## src/rtl/arith_pkg.sv

```systemverilog
// Shared types for the byte-serial add/subtract sequencer.
// Holds op codes, FSM states and the slice-index width helper.
package arith_pkg;

  typedef enum logic [1:0] {
    ADD  = 2'b00,
    SUB  = 2'b01,
    NEG  = 2'b10,
    RSUB = 2'b11
  } op_e;

  typedef enum logic [1:0] {
    IDLE = 2'b00,
    RUN  = 2'b01,
    DONE = 2'b10
  } state_e;

  function automatic int idx_w(input int bytes);
    return (bytes > 1) ? $clog2(bytes) : 1;
  endfunction

endpackage

```

## src/rtl/slice_adder_ci.sv

```systemverilog
// N-bit ripple slice adder with external carry-in and carry-out,
// built from single-bit full-adder cells.
module single_adder (
  input  logic i_a,
  input  logic i_b,
  input  logic i_ci,
  output logic o_s,
  output logic o_co
);

  assign o_s  = i_a ^ i_b ^ i_ci;
  assign o_co = (i_a & i_b) | (i_ci & (i_a ^ i_b));

endmodule

module slice_adder_ci #(
  parameter int N = 8
) (
  input  logic [N-1:0] i_a,
  input  logic [N-1:0] i_b,
  input  logic         i_ci,
  output logic [N-1:0] o_s,
  output logic         o_co
);

  logic [N:0] w_c;

  assign w_c[0] = i_ci;

  for (genvar g = 0; g < N; g++) begin : g_bit
    single_adder u_fa (
      .i_a  (i_a[g]),
      .i_b  (i_b[g]),
      .i_ci (w_c[g]),
      .o_s  (o_s[g]),
      .o_co (w_c[g+1])
    );
  end

  assign o_co = w_c[N];

endmodule

```

## src/rtl/multibyte_add_seq.sv

```systemverilog
// Byte-serial multi-precision add/sub controller: walks one N-bit
// slice adder across BYTES slices, LSB first, with a registered carry.
module multibyte_add_seq
  import arith_pkg::*;
#(
  parameter int N     = 8,
  parameter int BYTES = 2
) (
  input  logic               clk,
  input  logic               rst_n,
  input  logic               req_valid,
  output logic               req_ready,
  input  logic [1:0]         req_op,
  input  logic [N*BYTES-1:0] req_a,
  input  logic [N*BYTES-1:0] req_b,
  output logic               rsp_valid,
  input  logic               rsp_ready,
  output logic [N*BYTES-1:0] rsp_sum,
  output logic               rsp_carry,
  output logic               rsp_ovf,
  output logic               rsp_zero,
  output logic               busy
);

  localparam int WIDE = N * BYTES;
  localparam int IW   = idx_w(BYTES);
  localparam logic [IW-1:0] LAST = IW'(BYTES - 1);

  state_e r_state;
  state_e w_state_nxt;

  logic [IW-1:0]   r_idx;
  logic            r_carry;
  logic [WIDE-1:0] r_x;
  logic [WIDE-1:0] r_y;
  logic [WIDE-1:0] r_sum;
  logic            r_cout;
  logic            r_ovf;
  logic            r_zero;

  logic [WIDE-1:0] w_x;
  logic [WIDE-1:0] w_y;
  logic            w_cin;
  logic [N-1:0]    w_xs;
  logic [N-1:0]    w_ys;
  logic [N-1:0]    w_s;
  logic            w_co;
  logic [WIDE-1:0] w_sum_nxt;
  logic            w_acc;
  logic            w_last;

  // Map every op onto X + Y + Cin so the datapath only ever adds.
  always_comb begin
    w_x   = req_a;
    w_y   = req_b;
    w_cin = 1'b0;
    unique case (1'b1)
      (req_op == ADD): begin
        w_x   = req_a;
        w_y   = req_b;
        w_cin = 1'b0;
      end
      (req_op == SUB): begin
        w_x   = req_a;
        w_y   = ~req_b;
        w_cin = 1'b1;
      end
      (req_op == NEG): begin
        w_x   = '0;
        w_y   = ~req_a;
        w_cin = 1'b1;
      end
      (req_op == RSUB): begin
        w_x   = req_b;
        w_y   = ~req_a;
        w_cin = 1'b1;
      end
      default: begin
        w_x   = req_a;
        w_y   = req_b;
        w_cin = 1'b0;
      end
    endcase
  end

  always_comb begin
    w_xs = '0;
    w_ys = '0;
    for (int i = 0; i < BYTES; i++) begin
      if (r_idx == IW'(i)) begin
        w_xs = r_x[i*N +: N];
        w_ys = r_y[i*N +: N];
      end
    end
  end

  slice_adder_ci #(
    .N (N)
  ) u_add (
    .i_a  (w_xs),
    .i_b  (w_ys),
    .i_ci (r_carry),
    .o_s  (w_s),
    .o_co (w_co)
  );

  always_comb begin
    w_sum_nxt = r_sum;
    for (int i = 0; i < BYTES; i++) begin
      if (r_idx == IW'(i)) begin
        w_sum_nxt[i*N +: N] = w_s;
      end
    end
  end

  assign w_acc  = (r_state == IDLE) && req_valid;
  assign w_last = (r_idx == LAST);

  always_ff @(posedge clk or negedge rst_n) begin
    if (!rst_n) begin
      r_state <= IDLE;
    end else begin
      r_state <= w_state_nxt;
    end
  end

  always_comb begin
    w_state_nxt = r_state;
    req_ready   = 1'b0;
    rsp_valid   = 1'b0;
    busy        = (r_state != IDLE);
    unique case (r_state)
      IDLE: begin
        req_ready = 1'b1;
        if (req_valid) w_state_nxt = RUN;
      end
      RUN: begin
        if (w_last) w_state_nxt = DONE;
      end
      DONE: begin
        rsp_valid = 1'b1;
        if (rsp_ready) w_state_nxt = IDLE;
      end
      default: w_state_nxt = IDLE;
    endcase
  end

  always_ff @(posedge clk or negedge rst_n) begin
    if (!rst_n) begin
      r_idx   <= '0;
      r_carry <= 1'b0;
      r_x     <= '0;
      r_y     <= '0;
      r_sum   <= '0;
      r_cout  <= 1'b0;
      r_ovf   <= 1'b0;
      r_zero  <= 1'b0;
    end else if (w_acc) begin
      r_x     <= w_x;
      r_y     <= w_y;
      r_carry <= w_cin;
      r_idx   <= '0;
    end else if (r_state == RUN) begin
      r_sum   <= w_sum_nxt;
      r_carry <= w_co;
      r_idx   <= r_idx + IW'(1);
      if (w_last) begin
        r_cout <= w_co;
        r_ovf  <= (r_x[WIDE-1] == r_y[WIDE-1]) &&
                  (w_sum_nxt[WIDE-1] != r_x[WIDE-1]);
        r_zero <= ~|w_sum_nxt;
      end
    end
  end

  assign rsp_sum   = r_sum;
  assign rsp_carry = r_cout;
  assign rsp_ovf   = r_ovf;
  assign rsp_zero  = r_zero;

endmodule

```

## config.mk

```make
export PLATFORM = ihp-sg13g2
export DESIGN_NAME = multibyte_add_seq
export DESIGN_NICKNAME = d
export VERILOG_FILES = /design/src/rtl/arith_pkg.sv /design/src/rtl/slice_adder_ci.sv /design/src/rtl/multibyte_add_seq.sv
export SDC_FILE = /design/constraint.sdc
export NUM_CORES = 1
export LEC_CHECK = 0
export BUFFER_PORTS_ARGS = -buffer_cell sg13g2_buf_2
export CORE_UTILIZATION = 23
export CTS_CLUSTER_SIZE = 6
export DETAILED_ROUTE_END_ITERATION = 7
export GPL_ROUTABILITY_DRIVEN = 1
export PLACE_DENSITY = 0.39
export SYNTH_ARGS = -nofsm -noshare
export SYNTH_HDL_FRONTEND = slang
export SYNTH_SLANG_ARGS = --single-unit
```

## constraint.sdc

```tcl
create_clock -name clk -period 1.5 [get_ports clk]
set_clock_uncertainty 0.2 [all_clocks]
set_input_delay 0.3 -clock clk [delete_from_list [all_inputs] [get_ports clk]]
set_output_delay 0.3 -clock clk [all_outputs]
set_load 0.02 [all_outputs]
```

## ihp-sg13g2_excerpts/config.mk

```make
# Excerpt of ihp-sg13g2/config.mk
# A value set with ?= is a default, which the design's own settings replace.
export DONT_USE_CELLS += \
sg13g2_lgcp_1 \
sg13g2_sighold \
sg13g2_slgcp_1 \
sg13g2_dfrbp_2
export CORE_MARGIN ?= 17.5
export PLACE_DENSITY ?= 0.65
export MIN_ROUTING_LAYER    ?= Metal2
export MAX_ROUTING_LAYER    ?= Metal5
```

## ihp-sg13g2_excerpts/tech.lef

```lef
# Excerpt of ihp-sg13g2/lef/sg13g2_tech.lef
LAYER Metal2
  TYPE ROUTING ;
  DIRECTION VERTICAL ;
  PITCH 0.48 ;
  WIDTH 0.20 ;
END Metal2
LAYER Metal3
  TYPE ROUTING ;
  DIRECTION HORIZONTAL ;
  PITCH 0.42 ;
  WIDTH 0.20 ;
END Metal3
LAYER Metal4
  TYPE ROUTING ;
  DIRECTION VERTICAL ;
  PITCH 0.48 ;
  WIDTH 0.20 ;
END Metal4
LAYER Metal5
  TYPE ROUTING ;
  DIRECTION HORIZONTAL ;
  PITCH 0.42 ;
  WIDTH 0.20 ;
END Metal5
# Excerpt of ihp-sg13g2/lef/sg13g2_stdcell.lef
SITE CoreSite
  CLASS CORE ;
  SIZE 0.48 BY 3.78 ;
END CoreSite
```

## ihp-sg13g2_excerpts/setRC.tcl

```tcl
# Excerpt of ihp-sg13g2/setRC.tcl
# kohm/um and pF/um, for estimates until the routed wires are extracted.
set_layer_rc -layer Metal2 -resistance 2.53519E-03 -capacitance 1.69121E-04
set_layer_rc -layer Metal3 -resistance 1.54329E-03 -capacitance 1.82832E-04
set_layer_rc -layer Metal4 -resistance 6.31424E-04 -capacitance 1.66454E-04
set_layer_rc -layer Metal5 -resistance 6.84051E-04 -capacitance 8.57431E-05
set_wire_rc -signal -resistance 2.07259E-03 -capacitance 1.73072E-04
set_wire_rc -clock -resistance 2.48603E-03 -capacitance 1.44812E-04
```

## ihp-sg13g2_excerpts/cells.lib

```liberty
/* Excerpt of the cell library that the flow read, with its values unchanged. Cells: for some kinds
   of gate, the type with the most total area after synthesis (run 1). Some cells of the worst setup
   path after synthesis (run 1) are included. Delay tables are given for some arcs of that path, cut
   to the rows and columns near its slews and loads. Of an arc's conditions, only those that set its
   delay on the path are kept. Further tables are examples, with their first few index points only.
   Everything else is left out. */
/* ihp-sg13g2/lib/sg13g2_stdcell_typ_1p20V_25C.lib */
library (sg13g2_stdcell_typ_1p20V_25C) {
  delay_model : table_lookup;
  capacitive_load_unit (1,pf);
  leakage_power_unit : "1pW";
  time_unit : "1ns";
  voltage_unit : "1V";
  nom_temperature : 25;
  nom_voltage : 1.2;
  operating_conditions (sg13g2_stdcell_typ_1p20V_25C) {
    process : 1;
    temperature : 25;
    voltage : 1.2;
  }
  lu_table_template (TIMING_DELAY_7x7ds1) {
    variable_1 : input_net_transition;
    variable_2 : total_output_net_capacitance;
  }
  power_lut_template (passive_POWER_7x1ds1) {
    variable_1 : input_transition_time;
  }
  cell (sg13g2_a221oi_1) {
    area : 14.5152;
    pin (Y) {
      direction : "output";
      function : "!((A1*A2)+(B1*B2)+C1)";
      max_capacitance : 0.3;
      timing () {
        related_pin : "B2";
        timing_sense : negative_unate;
        timing_type : combinational;
        when : "(A1 * !A2 * B1 * !C1)";
        cell_rise (TIMING_DELAY_7x7ds1) {
          index_1 ("0.0186, 0.0966");
          index_2 ("0.001, 0.0234");
          values ( \
            "0.107336, 0.3069", \
            "0.136267, 0.33759" \
          );
        }
      }
    }
    pin (A1) {
      direction : "input";
      capacitance : 0.00296655;
    }
    pin (A2) {
      direction : "input";
      capacitance : 0.00300247;
    }
    pin (B1) {
      direction : "input";
      capacitance : 0.00292453;
    }
    pin (B2) {
      direction : "input";
      capacitance : 0.00302059;
    }
    pin (C1) {
      direction : "input";
      capacitance : 0.0028559;
    }
  }
  cell (sg13g2_dfrbpq_1) {
    area : 48.9888;
    cell_leakage_power : 510.516;
    pin (Q) {
      direction : "output";
      function : "IQ";
      max_capacitance : 0.3;
    }
    pin (CLK) {
      direction : "input";
      capacitance : 0.00276968;
      internal_power () {
        rise_power (passive_POWER_7x1ds1) {
          index_1 ("0.0186, 0.0966");
          values ( \
            "0.0110468, 0.0106605" \
          );
        }
      }
    }
    pin (D) {
      direction : "input";
      capacitance : 0.00141962;
    }
    pin (RESET_B) {
      direction : "input";
      capacitance : 0.00508666;
    }
    ff (IQ,IQN) {
      clear : "RESET_B'";
      clocked_on : "CLK";
      next_state : "D";
    }
  }
  cell (sg13g2_inv_2) {
    area : 7.2576;
    pin (Y) {
      direction : "output";
      function : "!(A)";
      max_capacitance : 0.6;
      timing () {
        related_pin : "A";
        timing_sense : negative_unate;
        timing_type : combinational;
        cell_rise (TIMING_DELAY_7x7ds1) {
          index_1 ("0.0186, 0.0966");
          index_2 ("0.001, 0.0468");
          values ( \
            "0.0178818, 0.0843021", \
            "0.0336635, 0.126716" \
          );
        }
      }
    }
    pin (A) {
      direction : "input";
      capacitance : 0.00567488;
    }
  }
  cell (sg13g2_mux2_1) {
    area : 18.144;
    pin (X) {
      direction : "output";
      function : "(!S*A0)+(S*A1)";
      max_capacitance : 0.3;
      timing () {
        related_pin : "S";
        timing_sense : negative_unate;
        timing_type : combinational;
        when : "(A0 * !A1)";
        cell_fall (TIMING_DELAY_7x7ds1) {
          index_1 ("0.0186, 0.0966");
          index_2 ("0.001, 0.0234");
          values ( \
            "0.138607, 0.204684", \
            "0.171992, 0.237997" \
          );
        }
      }
    }
    pin (A0) {
      direction : "input";
      capacitance : 0.00278055;
    }
    pin (A1) {
      direction : "input";
      capacitance : 0.00288461;
    }
    pin (S) {
      direction : "input";
      capacitance : 0.00505031;
    }
  }
  cell (sg13g2_nand2_1) {
    area : 7.2576;
    cell_leakage_power : 81.2456;
    pin (Y) {
      direction : "output";
      function : "!(A*B)";
      max_capacitance : 0.3;
    }
    pin (A) {
      direction : "input";
      capacitance : 0.00288593;
    }
    pin (B) {
      direction : "input";
      capacitance : 0.00297812;
    }
  }
  cell (sg13g2_nor2b_2) {
    area : 12.7008;
    pin (Y) {
      direction : "output";
      function : "!(A+!B_N)";
      max_capacitance : 0.6;
      timing () {
        related_pin : "B_N";
        timing_sense : positive_unate;
        timing_type : combinational;
        cell_rise (TIMING_DELAY_7x7ds1) {
          index_1 ("0.0966, 0.174");
          index_2 ("0.001, 0.0468");
          values ( \
            "0.116584, 0.252127", \
            "0.14183, 0.278166" \
          );
        }
      }
    }
    pin (A) {
      direction : "input";
      capacitance : 0.00567165;
    }
    pin (B_N) {
      direction : "input";
      capacitance : 0.00268047;
    }
  }
  cell (sg13g2_o21ai_1) {
    area : 9.072;
    cell_leakage_power : 126.64;
    pin (Y) {
      direction : "output";
      function : "!((A1+A2)*B1)";
      max_capacitance : 0.3;
      timing () {
        related_pin : "A1";
        timing_sense : negative_unate;
        timing_type : combinational;
        cell_fall (TIMING_DELAY_7x7ds1) {
          index_1 ("0.0186, 0.0966");
          index_2 ("0.001, 0.0234");
          values ( \
            "0.0463427, 0.141384", \
            "0.0732122, 0.176555" \
          );
        }
      }
    }
    pin (A1) {
      direction : "input";
      capacitance : 0.00337155;
    }
    pin (A2) {
      direction : "input";
      capacitance : 0.0033406;
    }
    pin (B1) {
      direction : "input";
      capacitance : 0.00320963;
    }
  }
  cell (sg13g2_xor2_1) {
    area : 14.5152;
    cell_leakage_power : 184.817;
    pin (X) {
      direction : "output";
      function : "(A^B)";
      max_capacitance : 0.3;
    }
    pin (A) {
      direction : "input";
      capacitance : 0.00574527;
    }
    pin (B) {
      direction : "input";
      capacitance : 0.00513561;
    }
  }
}
```

## Use of the excerpt's cells after synthesis (run 1)

Cells by type:

| cell | number | area (µm²) |
|---|---|---|
| dfrbpq_1 | 55 | 2694.4 |
| o21ai_1 | 70 | 635.0 |
| nand2_1 | 65 | 471.7 |
| xor2_1 | 25 | 362.9 |
| mux2_1 | 14 | 254.0 |
| a221oi_1 | 7 | 101.6 |
| nor2b_2 | 1 | 12.7 |
| inv_2 | 1 | 7.3 |
| types not in the excerpt (21) | 135 | 1313.0 |
| total | 373 | 5852.6 |

## Worst setup path after synthesis (run 1), arc by arc

No wires, ideal clock.

| launch | value |
|---|---|
| kind | register -> register |
| launch clock arrival | 0.0000 ns |

Arcs:

| cell | pins | edges | slew at the input (ns) | fanout | output load (pF) | cell delay (ns) |
|---|---|---|---|---|---|---|
| dfrbpq_1 | CLK -> Q | rise -> fall | 0.0000 | 6 | 0.0195 | 0.1905 |
| inv_2 | A -> Y | fall -> rise | 0.0674 | 7 | 0.0267 | 0.0744 |
| mux2_1 | S -> X | rise -> fall | 0.0679 | 3 | 0.0111 | 0.1895 |
| a221oi_1 | B2 -> Y | fall -> rise | 0.0584 | 1 | 0.0027 | 0.1375 |
| nor2b_2 | B_N -> Y | rise -> rise | 0.1056 | 5 | 0.0154 | 0.1622 |
| o21ai_1 | A1 -> Y | rise -> fall | 0.0923 | 1 | 0.0060 | 0.0946 |
| a21oi_2 | A2 -> Y | fall -> rise | 0.0655 | 3 | 0.0139 | 0.1064 |
| mux2_1 | S -> X | rise -> fall | 0.0878 | 1 | 0.0026 | 0.1728 |
| a21o_1 | B1 -> X | fall -> fall | 0.0343 | 1 | 0.0014 | 0.0979 |

| at the end point | value |
|---|---|
| arrival | 1.2258 ns |
| required time | 1.1809 ns |
| setup slack | -0.0449 ns |

==> results.py, run 1 <==
metrics = {
    "outcome": {
        "outcome": "finished, violations left",
        "violations": "negative setup slack",
    },
    "hold_path": {
        "min_to": "rsp_sum[12]",
        "hp-class": "reg2reg",
        "min_from": "rsp_sum[12]",
        "min_delay_path_depth": 2,
    },
    "pwr": {
        "power_density_nw_per_um2": 1010,
        "vdd_drop_max_v": 0.00898,
        "leakage_uw": 1.10,
    },
    "synth": {
        "synth.top_cell.area_share_pct": 46.0,
        "synth_area_um2": 5850,
        "yosysWarnings": 1,
        "synth-seq-cells": 55,
        "ys_top_cells_by_area": "dfrbpq_1, o21ai_1, nand2_1, xor2_1, xnor2_1",
        "yosysTopAreaCell": "dfrbpq_1",
        "syn_avg_cell_area_um2": 15.7,
        "syn_nets": 411,
        "synthDistinctLibCells": 29,
        "syn_inst": 373,
        "synth_ff_type": "dfrbpq_1",
        "seq_area_frac_synth_pct": 46.0,
    },
    "sta": {
        "drv_fanout": 0,
        "fmax_ghz": 0.606,
        "rsz0062_at_grt": "true",
        "period_minus_slack_ns": 1.65,
        "finalHoldViolCount": 0,
        "finalSetupViolCount": 12,
        "relSlewSlack_pct": 91.3,
        "tightestPinTransition_ns": 0.217,
        "maxSlewViolCount": 0,
        "tns_ns": -0.970,
        "fin_crit_sh_pct": 110,
        "worst_slack_ns": -0.149,
    },
    "detailed_routing": {
        "firstDrtPassIters": 4,
        "antenna_left": 0,
        "dr_wl_metal3_um": 7590,
        "wl_metal2_um": 5980,
        "wl_per_cell_um": 25.3,
        "drt_iter0_markers": 93,
        "via_per_inst": 5.69,
        "wirelength_um": 13700,
        "metal4WireLength_um": 169,
        "dr_total_vias": 3084,
        "drc_errors": 0,
    },
    "layout": {
        "fillers": 1707,
        "antennaDiodeCount": 0,
        "utilization_pct": 30.2,
        "drive_gt1_share_pct": 18.8,
        "final_cell_area_um2": 7440,
        "multi_input_area_um2": 2960,
        "seq_area_um2": 2700,
        "nNetsFinal": 577,
        "areaGrowthSynthToFinish_pct": 27.2,
        "fin_cells": 542,
    },
    "die": {
        "nWellTaps": 0,
        "chipHeight_um": 195,
        "rows": 41,
        "io_pins": 60,
        "core_area_um2": 24600,
        "initial_core_util_pct": 23.8,
        "die_width_um": 195,
        "die_area_um2": 37800,
    },
    "critical_path": {
        "cp.required_ns": 1.35,
        "r2r_start": "r_idx",
        "startpoint_type": "register",
        "cp_max_fo": 6,
        "reg2reg_depth": 9,
        "worst-endpoint-arrival_ns": 1.50,
        "reg2reg_slack_ns": -0.15,
        "r2r_end": "rsp_zero",
        "crit_type": "reg2reg",
        "cp-end-kind": "register",
    },
    "global_route": {
        "grt_pass1_wl_um": 21300,
        "grt_max_degree": 9,
        "grtUsageTotal_pct": 4.91,
        "grt_overflow": 0,
        "antenna_found_initial": 0,
        "grt_pass1_vias": 3334,
    },
    "cts": {
        "insertion_delay_ns": 0.18,
        "cts_tree": "built",
        "cts_buffers": 9,
        "clockBufferDepth": 2,
        "cts.clk_slew.worst_paths_ns": 0.03,
        "cts_num_sinks": 55,
        "root_buffer": "buf_8",
        "htreeDepth": 3,
    },
    "placed_design": {
        "placed_cells": 514,
        "placement.cell_area_um2": 7050,
        "dp_hpwl_um": 11300,
        "io_buffers": 59,
        "gp_congestion": 0.503,
    },
    "job": {
        "cap_violations": 0,
    },
}
## cells in the mapped netlist (all sizes together), types with 3 or more instances
cell type and instances:
dfrbpq 55, buf 22, xor2 25, or2 4, nor4 3, a21o 3
xnor2 18, nand2 65, mux2 14, nand4 4, a21oi 13, a221oi 7
o21ai 70, inv 11, a22oi 17, nor2 9, nand3 5, and2 18
## per-stage QoR
stage | hold WS [ns] | worst slack (ns) | power (uW)
global placement | 0.0778 | -0.148 | 6590
detailed placement | 0.0765 | -0.162 | 6610
finish | 0.0820 | -0.149 | 7550
floorplan | 0.0800 | -0.00833 | 5190
CTS | 0.0862 | -0.148 | 7570
global route | 0.0962 | -0.264 | 8110
## report_power, final
group          internal, uW  switching, uW
clock network           474            361
registers              2960            332
logic                  1640           1780
## critical path: stages, from the launching register on
cell      delay, ns
dfrbpq_2       0.22
buf_2          0.09
nand3_1        0.08
and2_1         0.10
a221oi_1       0.17
nor2b_2        0.19
or2_1          0.12
xnor2_1        0.11
nand4_1        0.14
o21ai_1        0.10
## per-layer routing
layer   share of wire (%)  vias up  GRT usage (%)
Metal5                  0        -              0
Metal1                  -     1674              -
Metal4                1.2        0          0.162
Metal3                 55       22           9.51
Metal2                 44     1388           9.98
## sequential cells by signal (all words and copies together) (netlist names)
name,flops
r_x,16
r_y,16
rsp_sum,16
r_state,2
r_carry,1
r_idx,1
rsp_carry,1
rsp_ovf,1
rsp_zero,1
## final cells by class
cell class,count,share of cell area (%)
clock buffers,13,3.24
clock inverters,1,0.0731
inverters,11,0.829
multi-input cells,285,39.7
flip-flops and latches,55,36.3
repair buffers,177,19.8
## placed cells by master, fill, tap and decap left out, drive strengths merged
cell type,synthesis,layout
buf,22,190
o21ai,70,70
nand2,65,65
dfrbpq,55,55
xor2,25,25
and2,18,18
xnor2,18,18
a22oi,17,17
mux2,14,14
a21oi,13,13
inv,11,12
nor2,9,9
a221oi,7,7
nand3,5,5
nand4,4,4
or2,4,4
a21o,3,3
nor4,3,3
nand3b,2,2
nor3,2,2
nand2b,2,2
nor2b,2,2
or3,1,1
and3,1,1
## kinds of logic after synthesis
family,count (synthesis),synth area share (%)
AND/OR/NAND/NOR,118,16.5
AO/OA/AOI/OAI,110,18.5
flip-flops,55,46.0
XOR/XNOR,43,10.7
buffers and inverters,33,3.94
multiplexers,14,4.34
## what timing repair did
item                       4_1_cts  5_1_grt
setup endpoints to repair       11       24
pin swaps                       11       15
hold buffers                     0        0
setup buffers                   12        6
gates resized for setup          4        8
## how the worst max path moves through the flow
| stage | end | start | slack, ns | cells past startpoint |
|---|---|---|---|---|
| floorplan | rsp_ovf | r_idx | -0.008 | 8 |
| global placement | rsp_zero | r_idx | -0.15 | 9 |
| detailed placement | rsp_zero | r_x[10] | -0.16 | 8 |
| CTS | rsp_zero | r_y[0] | -0.15 | 8 |
| global route | rsp_zero | r_idx | -0.26 | 13 |
| finish | rsp_zero | r_idx | -0.15 | 9 |
Note: power is estimated with default switching activity, not from simulation.
==> run 2: changes to the inputs <==
--- a/config.mk
+++ b/config.mk
@@ -11,6 +11,7 @@
 export DETAILED_ROUTE_END_ITERATION = 7
 export GPL_ROUTABILITY_DRIVEN = 1
 export PLACE_DENSITY = 0.39
+export SETUP_SLACK_MARGIN = 0.5
 export SYNTH_ARGS = -nofsm -noshare
 export SYNTH_HDL_FRONTEND = slang
 export SYNTH_SLANG_ARGS = --single-unit
==> run 2 against run 1 <==
- the flow still finishes with violations (negative setup slack)
- first-iteration DRC count fell by 1.1%
- via count up 2.5%
- critical path depth rose by 3
- clock power up 5.5%
- utilization up 5.3 points
- worst setup slack worse by 0.078 ns
- count of clock-buffer cells in the layout up 2
- hold slack better by 0.0036 ns
- die area unchanged
- largest power group unchanged
- flip-flop and latch count did not move
- combinational power grew 36%
- register-to-register slack worse by 0.08 ns
==> results.py, run 2 (synthesized netlist as in run 1, its figures left out) <==
metrics = {
    "critical_path": {
        "crit_type": "reg2reg",
        "r2r_end": "r_carry",
        "worst-endpoint-arrival_ns": 1.56,
        "reg2reg_depth": 12,
        "reg2reg_slack_ns": -0.23,
        "cp.required_ns": 1.34,
        "startpoint_type": "register",
        "cp-end-kind": "register",
        "cp_max_fo": 4,
        "r2r_start": "r_y[10]",
    },
    "pwr": {
        "p_sw_share_pct": 30.5,
        "power_switching_uw": 2720,
        "p_clk_share_pct": 9.9,
        "seqPwrFrac_pct": 38.0,
        "leakage_uw": 1.06,
        "p_comb_share_pct": 52.0,
        "vdd_drop_max_v": 0.0126,
        "internal-power_uw": 6200,
        "power_density_nw_per_um2": 1020,
    },
    "detailed_routing": {
        "wirelength_um": 14000,
        "dr_total_vias": 3162,
        "firstDrtPassIters": 4,
        "drt_iter0_markers": 92,
        "drc_errors": 0,
        "antenna_left": 0,
        "via_per_inst": 5.58,
        "wl_per_cell_um": 24.7,
    },
    "cts": {
        "cts_num_sinks": 55,
        "cts_buffers": 9,
        "cts_hold_buf": 0,
        "cts_tree": "built",
        "cts.clk_slew.worst_paths_ns": 0.04,
        "clockBufferDepth": 2,
        "insertion_delay_ns": 0.18,
        "htreeDepth": 3,
        "root_buffer": "buf_8",
    },
    "global_route": {
        "grtUsageTotal_pct": 5.03,
        "antenna_found_initial": 0,
        "grt_max_degree": 9,
        "grt_pass1_wl_um": 21900,
        "grt_pass1_vias": 3440,
        "grt_overflow": 0,
    },
    "layout": {
        "seq_area_um2": 2740,
        "utilization_pct": 35.6,
        "multi_input_area_um2": 3040,
        "drive_gt1_share_pct": 31.9,
        "nNetsFinal": 600,
        "final_common_cell": "buf_1",
        "areaGrowthSynthToFinish_pct": 49.6,
        "mostFrequentLayoutCells": "buf_1, o21ai_1, buf_2",
        "antennaDiodeCount": 0,
        "fillers": 1610,
    },
    "placed_design": {
        "dp_hpwl_um": 11300,
        "gp_congestion": 0.504,
        "io_buffers": 59,
    },
    "sta": {
        "fmax_ghz": 0.579,
        "rsz0062_at_grt": "true",
        "maxSlewViolCount": 0,
        "finalSetupViolCount": 12,
        "fin_crit_sh_pct": 115,
        "tightestPinTransition_ns": 0.204,
        "tns_ns": -1.45,
        "worst_slack_ns": -0.227,
        "finalHoldViolCount": 0,
        "drv_fanout": 0,
        "relSlewSlack_pct": 91.9,
        "period_minus_slack_ns": 1.73,
    },
    "die": {
        "rows": 41,
        "die_area_um2": 37800,
        "chipHeight_um": 195,
        "io_pins": 60,
        "nWellTaps": 0,
        "die_width_um": 195,
        "core_area_um2": 24600,
        "initial_core_util_pct": 23.8,
    },
    "job": {
        "cap_violations": 0,
    },
    "outcome": {
        "outcome": "finished, violations left",
        "violations": "negative setup slack",
    },
    "hold_path": {
        "hp-class": "reg2reg",
        "min_delay_path_depth": 2,
        "min_from": "rsp_sum[14]",
        "min_to": "rsp_sum[14]",
    },
}
[run 2: critical path, stage by stage, from the launching register on]
cell      delay, ns
dfrbpq_2       0.19
xor2_1         0.14
mux2_1         0.16
buf_1          0.08
a221oi_1       0.18
nor2b_2        0.07
buf_8          0.08
buf_1          0.06
o21ai_1        0.11
a21oi_2        0.09
buf_1          0.08
nand3_1        0.04
nand4_1        0.11
[run 2: what timing repair did]
item                       4_1_cts  5_1_grt
pin swaps                       19       37
resized for setup               96       50
setup endpoints to repair       70       70
setup buffers                   14       14
[run 2: metrics by stage]
stage | hold WS [ns] | setup slack, ns | instance area, um2 | power [uW] | instances
floorplan | 0.0791 | 0.0155 | 6090 | 5400 | 373
global placement | 0.0714 | -0.149 | 7120 | 6620 | 523
detailed placement | 0.0762 | -0.170 | 7120 | 6630 | 523
CTS | 0.0859 | -0.184 | 8280 | 8510 | 553
global route | 0.109 | -0.337 | 8750 | 9520 | 567
finish | 0.0856 | -0.227 | 8750 | 8910 | 567
[run 2: power groups by stage]
stage          registers, uW  clock network, uW  logic [uW]
5_1_grt                 3470                960        5090
2_1_floorplan           3410                  0        1990
6_report                3390                883        4640
4_1_cts                 3380                905        4230
3_3_place_gp            3320                  0        3300
3_5_place_dp            3330                  0        3300
[run 2: worst max path at each step]
stage,from,endpoint,cells past startpoint
after floorplan,r_y[10],rsp_zero,8
after global placement,r_idx,rsp_zero,8
after detailed placement,r_idx,rsp_zero,8
after CTS,r_x[10],rsp_zero,8
after global routing,r_idx,r_carry,13
final,r_y[10],r_carry,12
[run 2: layout make-up]
| type | instances | area share, % |
|---|---|---|
| clock buffer | 15 | 2.92 |
| clock inverter | 1 | 0.0622 |
| inverter | 11 | 0.788 |
| multi-input combinational | 285 | 34.8 |
| sequential | 55 | 31.3 |
| timing repair buffer | 200 | 30.2 |
[run 2: layer usage]
layer,GRT usage [%],wire [um],part of all wire (%)
Metal5,0,0,0
Metal2,10.1,6430,46
Metal3,9.95,7540,54
Metal4,0,64,0.46
